[config.mk]
export PLATFORM = ihp-sg13g2
export DESIGN_NAME = pipeline_hazard_ctrl
export DESIGN_NICKNAME = d
export VERILOG_FILES = /design/src/rtl/pipe_ctrl_pkg.sv /design/src/rtl/pipeline_hazard_ctrl_sat_counter.sv /design/src/rtl/pipeline_hazard_ctrl.sv
export SDC_FILE = /design/constraint.sdc
export NUM_CORES = 1
export LEC_CHECK = 0
export ABC_AREA = 1
export BUFFER_PORTS_ARGS = -buffer_cell sg13g2_buf_2
export CORE_AREA = 18 18 81 84
export CTS_CLUSTER_SIZE = 7
export DETAILED_ROUTE_END_ITERATION = 8
export DIE_AREA = 0 0 99 102
export GPL_ROUTABILITY_DRIVEN = 0
export PLACE_DENSITY = 0.72
export SLEW_MARGIN = 20
export SYNTH_ARGS = -nofsm -noshare
export SYNTH_HDL_FRONTEND = slang
export SYNTH_SLANG_ARGS = --single-unit
[constraint.sdc]
create_clock -name clk -period 1.25 [get_ports clk]
set_input_delay 0.125 -clock clk [delete_from_list [all_inputs] [get_ports clk]]
set_output_delay 0.125 -clock clk [all_outputs]
set_load 0.005 [all_outputs]
[src/rtl/pipe_ctrl_pkg.sv]
// pipe_ctrl_pkg: shared pipeline-control encodings (FSM states, register width, control-bus bit indices)
package pipe_ctrl_pkg;
    typedef enum logic [1:0] {RUN = 2'd0, LOAD_STALL = 2'd1, MEM_WAIT = 2'd2} state_t;
    localparam int REG_W = 4;
    localparam int SIG_REG_WRITE = 9;
    localparam int SIG_WB_SEL = 8;
endpackage

[src/rtl/pipeline_hazard_ctrl_sat_counter.sv]
// sat_counter: event counter that saturates at all-ones, cleared by asynchronous reset
module sat_counter #(
    parameter int W = 16
) (
    input  logic         clk,
    input  logic         reset,
    input  logic         inc,
    output logic [W-1:0] cnt
);
    always_ff @(posedge clk or posedge reset)
        if (reset) cnt <= '0;
        else if (inc && !(&cnt)) cnt <= cnt + 1'b1;
endmodule

[src/rtl/pipeline_hazard_ctrl.sv]
// pipeline_hazard_ctrl: load-use / memory-wait stall and taken-branch flush control for the 5-stage pipeline.
// Define HAZ_PERF_EN to add the stall_cycles / flush_count performance counters.
module pipeline_hazard_ctrl #(
    parameter int REG_W = 4,
    parameter int LU_BUBBLES = 1,
    parameter int MEM_TIMEOUT = 15,
    parameter int CNT_W = 16
) (
    input  logic             clk,
    input  logic             reset,
    input  logic [REG_W-1:0] id_rn,
    input  logic [REG_W-1:0] id_rm,
    input  logic             id_rn_used,
    input  logic             id_rm_used,
    input  logic [REG_W-1:0] ex_rd,
    input  logic             ex_mem_read,
    input  logic             mem_req,
    input  logic             mem_ready,
    input  logic             br_taken,
    output logic             pc_en,
    output logic             ifid_en,
    output logic             idex_en,
    output logic             exmem_en,
    output logic             idex_bubble,
    output logic             memwb_bubble,
    output logic             flush_ifid,
    output logic             flush_idex,
    output logic             flush_exmem,
    output logic             mem_timeout,
    output logic [1:0]       state
`ifdef HAZ_PERF_EN
    ,
    output logic [CNT_W-1:0] stall_cycles,
    output logic [CNT_W-1:0] flush_count
`endif
);
    import pipe_ctrl_pkg::*;

    state_t     state_q, state_d;
    logic [1:0] bcnt_q, bcnt_d;
    logic [7:0] wcnt_q, wcnt_d;
    logic       load_use, mem_wait, flush, mstall, lstall, tmo;

    assign load_use = ex_mem_read & ((id_rn_used & (id_rn == ex_rd)) | (id_rm_used & (id_rm == ex_rd)));
    assign mem_wait = mem_req & ~mem_ready;

    always_ff @(posedge clk or posedge reset)
        if (reset) begin
            state_q <= RUN;
            bcnt_q  <= '0;
            wcnt_q  <= '0;
        end else begin
            state_q <= state_d;
            bcnt_q  <= bcnt_d;
            wcnt_q  <= wcnt_d;
        end

    always_comb begin
        flush   = 1'b0;
        mstall  = 1'b0;
        lstall  = 1'b0;
        tmo     = 1'b0;
        state_d = RUN;
        bcnt_d  = bcnt_q;
        wcnt_d  = wcnt_q;
        case (state_q)
            RUN, LOAD_STALL: begin
                if (br_taken) flush = 1'b1;
                else if (mem_wait) begin
                    mstall  = 1'b1;
                    state_d = MEM_WAIT;
                    wcnt_d  = 8'd1;
                end else if (state_q == LOAD_STALL) begin
                    lstall  = 1'b1;
                    bcnt_d  = bcnt_q - 2'd1;
                    state_d = (bcnt_q == 2'd1) ? RUN : LOAD_STALL;
                end else if (load_use) begin
                    lstall = 1'b1;
                    if (LU_BUBBLES > 1) begin
                        state_d = LOAD_STALL;
                        bcnt_d  = 2'(LU_BUBBLES - 1);
                    end
                end
            end
            // branch is ignored here: the memory stage holds the memory instruction
            MEM_WAIT: begin
                if (mem_wait && wcnt_q == 8'(MEM_TIMEOUT)) tmo = 1'b1;
                else if (mem_wait) begin
                    mstall  = 1'b1;
                    wcnt_d  = wcnt_q + 8'd1;
                    state_d = MEM_WAIT;
                end
            end
            default: ;
        endcase
    end

    assign pc_en        = ~reset & ~mstall & ~lstall;
    assign ifid_en      = ~reset & ~mstall & ~lstall;
    assign idex_en      = ~reset & ~mstall;
    assign exmem_en     = ~reset & ~mstall;
    assign idex_bubble  = ~reset & lstall;
    assign memwb_bubble = ~reset & mstall;
    assign flush_ifid   = reset | flush;
    assign flush_idex   = reset | flush;
    assign flush_exmem  = reset | flush;
    assign mem_timeout  = ~reset & tmo;
    assign state        = state_q;

`ifdef HAZ_PERF_EN
    sat_counter #(.W(CNT_W)) u_stall_cnt (.clk(clk), .reset(reset), .inc(~pc_en), .cnt(stall_cycles));
    sat_counter #(.W(CNT_W)) u_flush_cnt (.clk(clk), .reset(reset), .inc(flush_ifid), .cnt(flush_count));
`endif
endmodule

==> Word-level counts from Yosys, hierarchy flattened <==
Index checks and enable logic that the tools add are counted.
{ "op_classes": {"addsub": 2, "mul": 0, "div": 0, "magnitude_cmp": 0, "n_eq_ne": 10, "shift": 0, "n_mux": 25, "bitwise": 17, "n_reduce_logical": 6} }
{ "op_table": {"columns": ["operator", "n"], "rows": [
  ["$mux W8", 4],
  ["$pmux W8 S2", 1],
  ["$mux W1", 14],
  ["$and A1 B1 Y1", 9],
  ["$add A8 B1 Y8 const B", 1],
  ["$eq A4 B4 Y1", 2],
  ["$eq A8 B4 Y1 const B", 1],
  ["$mux W2", 4],
  ["$ne A2 B2 Y1 const B", 4],
  ["$not A1 Y1", 6],
  ["$reduce_and A5 Y1", 1],
  ["$eq A2 B1 Y1 const B", 2],
  ["$pmux W2 S2", 1],
  ["$reduce_and A4 Y1", 1],
  ["$eq A2 B2 Y1 const B", 1],
  ["$logic_not A2 Y1", 1],
  ["$or A1 B1 Y1", 2],
  ["$pmux W1 S2", 1],
  ["$reduce_bool A2 Y1", 1],
  ["$reduce_or A2 Y1", 1],
  ["$sub A2 B1 Y2 const B", 1],
  ["$logic_and A1 B1 Y1", 1]
]} }
{ "word_totals": {"regBits": 12, "latchBits": 0, "ram_bits": 0, "rom_bits": 0, "in_bits": 20, "word_cells": 63, "mem_count": 0} }

==> Longest topological paths before layout <==
Gate-level depths: netlist of the first run.
{ "logic_depth": {"ltp_word": 11, "ltp_mapped": 10, "mapped_depth_nobuf": 9} }

==> Worst setup path after synthesis of the first run <==
OpenSTA, ideal clock, no wires.
{ "synth_path": {"path_type": "register to output", "from": "reg wcnt_q[0]", "to": "out pc_en", "t_arrival_ps": 907, "required_ps": 1125, "path_slack_ps": 218, "path_stages_with_launch": 10, "path_buffers": 1, "cell_sequence": "dfrbpq_1 > nand2_2 > nor3_2 > nand2_2 > nand2_2 > nand2_2 > nand2_2 > nand2_1 > nor2_1 > buf_1"} }
{ "synth_via": {"elab_chain_cells": 7} }
{ "synth_lines": {"columns": ["item", "line_no", "rtl"], "rows": [
  ["start: declaration", "pipeline_hazard_ctrl.sv:41", "logic [7:0] wcnt_q, wcnt_d;"],
  ["start signal: assignment", "pipeline_hazard_ctrl.sv:55", "wcnt_q <= wcnt_d;"],
  ["$eq A8 B4 Y1", "pipeline_hazard_ctrl.sv:87", "if (mem_wait && wcnt_q == 8'(MEM_TIMEOUT)) tmo = 1'b1;"],
  ["$logic_and A1 B1 Y1", "pipeline_hazard_ctrl.sv:87", null],
  ["$mux W1", "pipeline_hazard_ctrl.sv:87", null],
  ["$pmux W1 S2", "pipeline_hazard_ctrl.sv:66", "case (state_q)"],
  ["$not A1 Y1", null, null],
  ["$and A1 B1 Y1 (2 in series)", null, null],
  ["end: declaration", "pipeline_hazard_ctrl.sv:20", "output logic pc_en,"]
]} }
No other way between the ends.

==> Worst setup path after layout of the first run <==
{ "layout_path": {"from": "reg wcnt_q[4]", "to": "out ifid_en"} }
{ "layout_via": {"elab_chain_cells": 7} }
{ "layout_lines": {"columns": ["item", "line_no", "rtl"], "rows": [
  ["$eq A8 B4 Y1", "pipeline_hazard_ctrl.sv:87", null],
  ["$logic_and A1 B1 Y1", "pipeline_hazard_ctrl.sv:87", null],
  ["$mux W1", "pipeline_hazard_ctrl.sv:87", null],
  ["$pmux W1 S2", "pipeline_hazard_ctrl.sv:66", null],
  ["$not A1 Y1", "pipeline_hazard_ctrl.sv:99", "assign ifid_en = ~reset & ~mstall & ~lstall;"],
  ["$and A1 B1 Y1 (2 in series)", "pipeline_hazard_ctrl.sv:99", null],
  ["end: declaration", "pipeline_hazard_ctrl.sv:21", "output logic ifid_en,"]
]} }
No other way between the ends.

==> run_results.csv, run 1 <==
group,metric,value,unit
status,status,"complete, no violations",
yosys,synth.avg_cell_area,12.64,µm²
placement,port_buffers,31,
power,peakVddDrop,2.341,mV
die,die_w,99,µm
yosys,syn_nets,139,
final_layout,drive_gt1_share,32.50,%
drt,via_per_inst,5.144,
sta,clock_skew,3.449,ps
global_route,grt_first_pass_wirelength,5.032,mm
die,coreArea,4010,µm²
final_layout,antennaDiodeCount,0,
job,drv_cap,0,
drt,wl_metal3,1.480,mm
sta,maxSlewHeadroom,91.91,%
sta,tightest_slew,202.9,ps
power,p_leak,138.3,nW
sta,fin_crit,1197,ps
clock_tree,cts_tree,"done",
sta,drv_slew,0,
global_route,grt_start_max_net_pins,9,
sta,rsz0062_at_grt,"true",
global_route,grt_util_all_layers,4.474,%
final_layout,stdcell_count,160,
drt,routed_wl,3.125,mm
drt,top_layer,"Metal4",
placement,dp_cells,150,
placement,dp_hpwl,2.613,mm
die,core.rowCount,17,
clock_tree,numCtsBuffers,3,
drt,drtIter0Drc,35,
die,initial_core_util,37.51,%
drt,wl_metal2,1.595,mm
drt,avgRoutedWirePerCell,19.53,µm
final_layout,syn_to_final_growth,23.88,%
clock_tree,cts_root_buffer,"buf_2",
global_route,grt_overflow,0,
yosys,synth_area,1504,µm²
power,power_density,407.7,nW/µm²
clock_tree,htreeDepth,1,
yosys,ys.flop_type,"dfrbpq_1",
drt,vias,823,
final_layout,seqCellArea,595.1,µm²
clock_tree,clk_pin_slew,70,ps
global_route,antenna_found_initial,0,
yosys,synth_cells,119,
clock_tree,clk_latency,170,ps
final_layout,fin_nets,182,
yosys,ys_ff_latch,12,
global_route,grt_pass1_vias,845,
die,die_height,102,µm
final_layout,multi_input_area,772.9,µm²
sta,setup_viol,0,
drt,first_pass_iters,4,
worst_setup_path,critPathCaptureType,"output port",
clock_tree,clkSinkCount,12,
worst_setup_path,worstSetupPathType,"reg -> out",
sta,fin_crit_sh,95.79,%
clock_tree,cts.path.max_buffers,2,
die,ioPinCount,32,
yosys,synth_cell_types,20,
die,dieArea,10100,µm²
worst_setup_path,critPathArrivalTime,1070,ps
drt,drtAntennaViolNets,0,
hold_path,holdPathStages,4,
drt,drcViolationCount,0,
worst_setup_path,reg2reg_depth,11,
worst_setup_path,required,1120,ps
drt,wl_metal4,49,µm
hold_path,holdCritPathClass,"in -> reg",
die,num_tap_cells,0,
sta,clock.fmax,835.1,MHz
yosys,yosys_warnings,1,
sta,hold_violations,0,
worst_setup_path,critPathLaunchType,"flop",
final_layout,final_core_util,46.47,%
worst_setup_path,path_max_fanout,6,
final_layout,n_fill_cell,267,
sta,drv_fanout,0,
yosys,ys_seq_area_share,39.08,%
[critical path, stage by stage (launching register included)]
cell and delay, ps:
dfrbpq_2 230, nor2_1 70, nand2_1 60, nor2b_1 90
nand2_2 80, nand2_2 40, nand2_2 40, nand2_2 60
nand2_2 70, nor2_2 80, buf_2 90
[registers in the layout, summed over array words and instances, names as in the netlist]
| name | cells |
|---|---|
| state | 2 |
| wcnt_q | 8 |
| bcnt_q | 2 |
[layout by cell type (no fill, tap or decap)]
cell type,netlist,layout
buf_1,4,11
nor2_2,2,3
nor2b_1,5,5
o21ai_1,9,9
inv_1,18,18
xnor2_1,2,2
buf_2,0,35
nand2_1,21,20
dfrbpq_1,12,8
and2_1,1,1
nand2b_1,2,2
nor3_1,5,5
nor2_1,11,10
nand2_2,8,9
a21oi_1,4,4
a22oi_1,1,1
nand4_1,1,1
dfrbpq_2,0,4
nor3_2,1,1
nand3_1,7,7
xor2_1,4,4
[cell usage after synthesis (all sizes together), types with 2 or more instances]
master   n  area share [%]
dfrbpq  12              39
nor3     6             4.1
o21ai    9             5.4
buf      5             3.5
inv     18             6.5
nand3    7             4.2
xor2     4             3.9
nand2b   2             1.2
nor2b    5             3.0
nor2    13             6.8
xnor2    2             1.9
nand2   29              16
a21oi    4             2.4
[cell families (layout without fill, tap and decap cells)]
| logic type | Yosys count | in the layout | synth area share [%] |
|---|---|---|---|
| simple gates | 64 | 64 | 36.55 |
| buf+inv | 23 | 64 | 10.01 |
| compound gates | 14 | 14 | 8.562 |
| flops | 12 | 12 | 39.08 |
| xor+xnor | 6 | 6 | 5.790 |
[timing repair]
item,4_1_cts,5_1_grt
pin swaps,0,4
endpoints found under the setup margin,2,5
hold buffers,0,0
resized for setup,4,3
setup buffers,0,7
[final cells by class]
cell class	instances	area share, %
Clock buffer	3	1.461
Inverter	18	5.258
Multi-Input combinational cell	84	41.48
Sequential cell	12	31.94
Timing Repair Buffer	43	19.86
[power by group]
part | internal [W] | switching (W)
clock | 0.0000480 | 0.0000732
combinational | 0.0000521 | 0.0000543
sequential | 0.000526 | 0.00000616
[per-stage QoR]
stage | TNS [ps] | setup slack [ps] | total power, W | area [µm²] | hold slack, ps
after detailed placement | 0 | 118.7 | 0.0006391 | 1769 | 285.2
after global placement | 0 | 179.1 | 0.0006360 | 1769 | 280.0
after floorplan | 0 | 218.2 | 0.0005953 | 1504 | 268.3
after CTS | 0 | 17.01 | 0.0007550 | 1807 | 185.9
after global routing | -13.79 | -10.49 | 0.0007858 | 1863 | 222.1
final | 0 | 52.60 | 0.0007597 | 1863 | 183.4
[final timing paths]
path	from	endpoint	slack, ps
min	mem_ready	state[1]	180
max in group asynchronous	reset	wcnt_q[6]	640
min in group asynchronous	reset	wcnt_q[7]	350
min reg2reg	wcnt_q[2]	wcnt_q[2]	300
max	wcnt_q[4]	ifid_en	50
max reg2reg	wcnt_q[4]	wcnt_q[5]	120
[layer usage]
metal	up-vias	GRT usage, %
Metal1	460	-
Metal2	357	11.24
Metal3	6	7.023
Metal4	0	0.04701
Metal5	-	0
Power figures use the tool's default switching activity.
==> inputs of run 2 (changes only) <==
Settings changed: ABC_AREA 1 to not set, PLACE_DENSITY 0.72 to 0.73.
==> run 2 against run 1 <==
Final cell count is 10% lower; combinational power is 73% higher; final area stayed put; area after synthesis is 1.4% higher; non-clock buffer count is 2 lower; setup slack worse by 43 ps; clock skew is 6.3 ps higher; synthesized cell count is 10% lower; largest power group unchanged.
==> run_results.csv, run 2 <==
group,metric,value,unit
status,status,"complete, no violations",
final_layout,n_fill_cell,250,
yosys,syn_nets,127,
drt,avgRoutedWirePerCell,23.83,µm
final_layout,top_register,"wcnt_q",
placement,dp_hpwl,2.850,mm
die,coreArea,4010,µm²
sta,setup_viol,0,
drt,first_pass_iters,4,
die,dieArea,10100,µm²
final_layout,antennaDiodeCount,0,
yosys,synth_area_leaders,"dfrbpq_1 (39%), o21ai_1 (7.1%), xor2_1 (4.8%)",
worst_setup_path,worstSetupPathType,"reg -> out",
final_layout,fin_nets,166,
die,die_height,102,µm
drt,vias,876,
drt,via_per_inst,6.083,
drt,drcViolationCount,0,
power,peakVddDrop,5.012,mV
clock_tree,ctsHoldBuffers,0,
die,die_w,99,µm
drt,wl_metal3,1.540,mm
yosys,yosys_warnings,1,
worst_setup_path,reg2reg_depth,5,
drt,drtAntennaViolNets,0,
worst_setup_path,r2r-end,"wcnt_q[7]",
yosys,synth_cell_types,30,
yosys,synth_area,1526,µm²
sta,fin_crit_sh,99.21,%
global_route,grt_util_all_layers,4.892,%
hold_path,holdCritPathClass,"in -> reg",
power,p_leak,141.1,nW
die,core.rowCount,17,
yosys,ys.flop_type,"dfrbpq_1",
yosys,synth_top_area_share,38.53,%
die,initial_core_util,38.05,%
placement,dpl_cell_area,1774,µm²
sta,maxSlewHeadroom,91.70,%
yosys,ys_seq_area_share,38.53,%
hold_path,holdPathStages,4,
sta,clock.fmax,806.4,MHz
final_layout,drive_gt1_share,33.33,%
final_layout,final_area,1863,µm²
clock_tree,cts.path.max_buffers,2,
global_route,grt_pass1_vias,884,
sta,drv_fanout,0,
clock_tree,clk_latency,170,ps
global_route,grt_first_pass_wirelength,5.450,mm
placement,dp_slack,137.3,ps
job,drv_cap,0,
drt,routed_wl,3.431,mm
power,power_density,499.1,nW/µm²
worst_setup_path,required,1120,ps
clock_tree,clkSinkCount,12,
global_route,grt_start_max_net_pins,9,
worst_setup_path,path_max_fanout,3,
clock_tree,htreeDepth,1,
yosys,synth_cells,107,
global_route,antenna_found_initial,0,
worst_setup_path,r2r_start,"wcnt_q[0]",
sta,fin_ws,9.844,ps
worst_setup_path,critPathLaunchType,"flop",
yosys,synth_commonest_cells,"dfrbpq_1 (12), o21ai_1 (12), inv_1 (10)",
drt,drtIter0Drc,48,
drt,wl_metal2,1.811,mm
global_route,grt_overflow,0,
sta,tightest_slew,208.1,ps
hold_path,hold_path_end,"wcnt_q[3]",
final_layout,largest_reg_flops,8,
clock_tree,cts_tree,"done",
yosys,synth.largest_area_cell,"dfrbpq_1",
final_layout,layout_commonest_cell,"buf_2",
sta,hold_violations,0,
hold_path,min_from,"mem_ready",
sta,fin_crit,1240,ps
sta,rsz0062_at_grt,"true",
placement,port_buffers,31,
drt,wl_metal4,78,µm
clock_tree,clk_pin_slew,70,ps
yosys,synth.avg_cell_area,14.26,µm²
placement,dp_cells,135,
die,ioPinCount,32,
final_layout,syn_to_final_growth,22.12,%
clock_tree,cts_root_buffer,"buf_2",
yosys,ys_ff_latch,12,
clock_tree,numCtsBuffers,3,
sta,drv_slew,0,
final_layout,stdcell_count,144,
worst_setup_path,critPathArrivalTime,1120,ps
worst_setup_path,r2r_slack,140,ps
die,num_tap_cells,0,
sta,clock_skew,9.717,ps
final_layout,final_cell_mix,"buf_2 (34), o21ai_1 (12), inv_1 (10), buf_1 (10)",
worst_setup_path,critPathCaptureType,"output port",
==> run 2: changes by cell type after synthesis, sizes merged, moves of 3 or more <==
cell   previous run  this run
nand2            29         3
nor2             13         7
nor3              6         3
nand4             1         6
o21ai             9        12
inv              18        11
and4              0         3
a21oi             4         7
nand3             7         4
nor2b             5         8
==> run 2: final cells by class <==
type                       count  area (µm²)  area share (%)
multi-input combinational     77       816.5           43.82
sequential                    12       600.6           32.23
timing repair buffer          41       353.8           18.99
inverter                      11       65.32           3.505
clock buffer                   3       27.22           1.461
==> run 2: per-layer routing <==
layer / part of all wire, % / vias to the layer above / GRT usage [%]
Metal5: 0 / - / 0
Metal4: 2.3 / 0 / 0
Metal3: 45 / 19 / 7.952
Metal2: 53 / 398 / 11.99
Metal1: - / 459 / -
==> run 2: worst max-delay path by stage <==
stage          slack [ps]  startpoint      end
2_1_floorplan         140   wcnt_q[4]    pc_en
3_5_place_dp          140   wcnt_q[4]  ifid_en
6_report               10   wcnt_q[6]  ifid_en
5_1_grt               -60   wcnt_q[5]  ifid_en
4_1_cts                 5   wcnt_q[4]  ifid_en
3_3_place_gp          170   wcnt_q[4]    pc_en
==> run 2: metrics by stage <==
stage                     utilization [%]  setup TNS (ps)  total power (W)  hold WS, ps
after floorplan                         -               0        0.0007324        271.9
after global placement              44.25               0        0.0007823        285.7
after detailed placement            44.25               0        0.0007908        291.1
after CTS                           45.66               0        0.0009192        237.9
after global routing                46.47          -195.7        0.0009709        234.7
final                               46.47               0        0.0009299        235.9
==> run 2: cells by family after synthesis <==
kind of cell | count (synthesis) | synth area share [%]
mux | 1 | 1.189
buf+inv | 18 | 8.324
flops | 12 | 38.53
simple gates | 46 | 30.44
compound gates | 23 | 14.86
xor+xnor | 7 | 6.659
==> run 2: power by group <==
group          internal [W]  total (W)  switching, W
clock             0.0000481   0.000123     0.0000752
sequential         0.000591   0.000624     0.0000330
combinational     0.0000864   0.000183     0.0000965
total              0.000725   0.000930      0.000205
==> run 2: what timing repair did <==
item	CTS	global route
pin swaps	2	4
setup buffers	3	3
gates resized for setup	4	5
endpoints found under the hold margin	0	0
endpoints found under the setup margin	4	5
==> run 2: critical path, stage by stage, from the launching register on <==
cell and delay (ps):
dfrbpq_2 210, or4_1 200, o21ai_1 130, a21o_2 160
and4_1 160, buf_2 80
==> inputs of run 3 (changes only) <==
Settings changed: RECOVER_POWER set to 50.
==> run 3 against run 2 <==
Sequential power is essentially flat; non-clock buffer count did not move; critical path type unchanged; combinational power about the same; critical path depth is the same; global-route usage is the same.
==> run_results.csv, run 3 (synthesis gave the netlist of run 2 again) <==
group,metric,value,unit
status,status,"complete, no violations",
final_layout,syn_to_final_growth,21.76,%
sta,drv_fanout,0,
drt,avgRoutedWirePerCell,23.88,µm
global_route,grt_util_all_layers,4.892,%
placement,dp_slack,137.3,ps
clock_tree,clk_pin_slew,70,ps
die,initial_core_util,38.05,%
global_route,grt_pass1_vias,884,
clock_tree,clk_latency,170,ps
power,p_leak,141.0,nW
worst_setup_path,critPathArrivalTime,1120,ps
die,dieArea,10100,µm²
sta,hold_violations,0,
sta,fin_ws,6.642,ps
clock_tree,ctsHoldBuffers,0,
worst_setup_path,critPathLaunchType,"flop",
hold_path,holdCritPathClass,"in -> reg",
global_route,grt_overflow,0,
worst_setup_path,path_max_fanout,3,
sta,clock_skew,9.821,ps
die,ioPinCount,32,
clock_tree,cts_tree,"done",
worst_setup_path,cp_slowest_cell,"dfrbpq_2",
power,power_density,500.4,nW/µm²
sta,rsz0062_at_grt,"true",
final_layout,drive_gt1_share,31.94,%
global_route,grt_first_pass_wirelength,5.450,mm
clock_tree,numCtsBuffers,3,
sta,maxSlewHeadroom,91.69,%
global_route,antenna_found_initial,0,
sta,setup_viol,0,
worst_setup_path,crit_buf_inv,1,
sta,tightest_slew,208.4,ps
global_route,grt_start_max_net_pins,9,
clock_tree,cts_root_buffer,"buf_2",
worst_setup_path,critPathCaptureType,"output port",
drt,drcViolationCount,0,
die,coreArea,4010,µm²
die,die_height,102,µm
worst_setup_path,required,1120,ps
sta,fin_crit,1243,ps
die,num_tap_cells,0,
drt,wl_metal2,1.804,mm
worst_setup_path,slowest_delay,210,ps
final_layout,layout_commonest_cell,"buf_2",
final_layout,n_fill_cell,251,
drt,routed_wl,3.438,mm
final_layout,final_cell_mix,"buf_2 (33), o21ai_1 (12), buf_1 (11), inv_1 (10)",
sta,fin_crit_sh,99.47,%
placement,dp_hpwl,2.850,mm
sta,clock.fmax,804.3,MHz
sta,drv_slew,0,
worst_setup_path,crit_chain,"or4_1, o21ai_1, a21o_2, and4_1, buf_2",
drt,first_pass_iters,4,
die,die_w,99,µm
sta,hold-worst-slack,237.3,ps
die,core.rowCount,17,
clock_tree,htreeDepth,1,
power,peakVddDrop,5.015,mV
final_layout,top_register,"wcnt_q",
worst_setup_path,critPathTopFamily,"simple AND/OR/NAND/NOR gates",
final_layout,antennaDiodeCount,0,
clock_tree,clkSinkCount,12,
drt,via_per_inst,6.188,
placement,port_buffers,31,
clock_tree,cts.path.max_buffers,2,
worst_setup_path,worstSetupPathType,"reg -> out",
drt,drtIter0Drc,49,
drt,wl_metal3,1.561,mm
final_layout,fin_nets,166,
drt,wl_metal4,73,µm
drt,drtAntennaViolNets,0,
job,drv_cap,0,
final_layout,largest_reg_flops,8,
drt,vias,891,
-- run 3: through the flow --
stage	std cells	power (W)	area [µm²]	TNS, ps	utilization [%]
after detailed placement	135	0.0007908	1774	0	44.25
after floorplan	107	0.0007324	1526	0	-
final	144	0.0009297	1858	0	46.33
after global routing	144	0.0009700	1858	-190.8	46.33
after global placement	135	0.0007823	1774	0	44.25
after CTS	141	0.0009192	1831	0	45.66
-- run 3: cell type report --
class	count	area (µm²)	area share, %
Multi-Input combinational cell	77	812.9	43.75
Sequential cell	12	600.6	32.32
Inverter	11	65.32	3.516
Clock buffer	3	27.22	1.465
Timing Repair Buffer	41	352.0	18.95
-- run 3: where the power goes --
group / total [W] / internal [W] / switching [W]
Clock: 0.000124 / 0.0000481 / 0.0000753
Sequential: 0.000623 / 0.000591 / 0.0000328
Combinational: 0.000183 / 0.0000858 / 0.0000969
-- run 3: path summary, 6_finish.rpt --
check / startpoint / end / slack, ps / cells past startpoint
setup / recovery: wcnt_q[6] / ifid_en / 7 / 5
hold / removal: mem_ready / wcnt_q[3] / 240 / 4
setup reg to reg: wcnt_q[0] / wcnt_q[7] / 140 / 5
hold reg to reg: bcnt_q[0] / bcnt_q[0] / 310 / 1
max in group asynchronous: reset / wcnt_q[7] / 630 / 3
min in group asynchronous: reset / wcnt_q[3] / 330 / 2
-- run 3: layer usage --
metal   share of wire, %  up-vias  track usage [%]
Metal5                 0        -                0
Metal4               2.1        0                0
Metal3                45       19            7.952
Metal2                52      414            11.99
Metal1                 -      458                -
-- run 3: what timing repair did --
action                     CTS  global route
setup buffers                3             3
setup endpoints to repair    4             5
pin swaps                    2             4
cloned                       0             0
gates resized for setup      4             5
-- run 3: worst min-delay path, cell delays in order --
cell,delay [ps]
buf_2,60
nor2b_2,70
nand4_1,60
a21oi_1,60
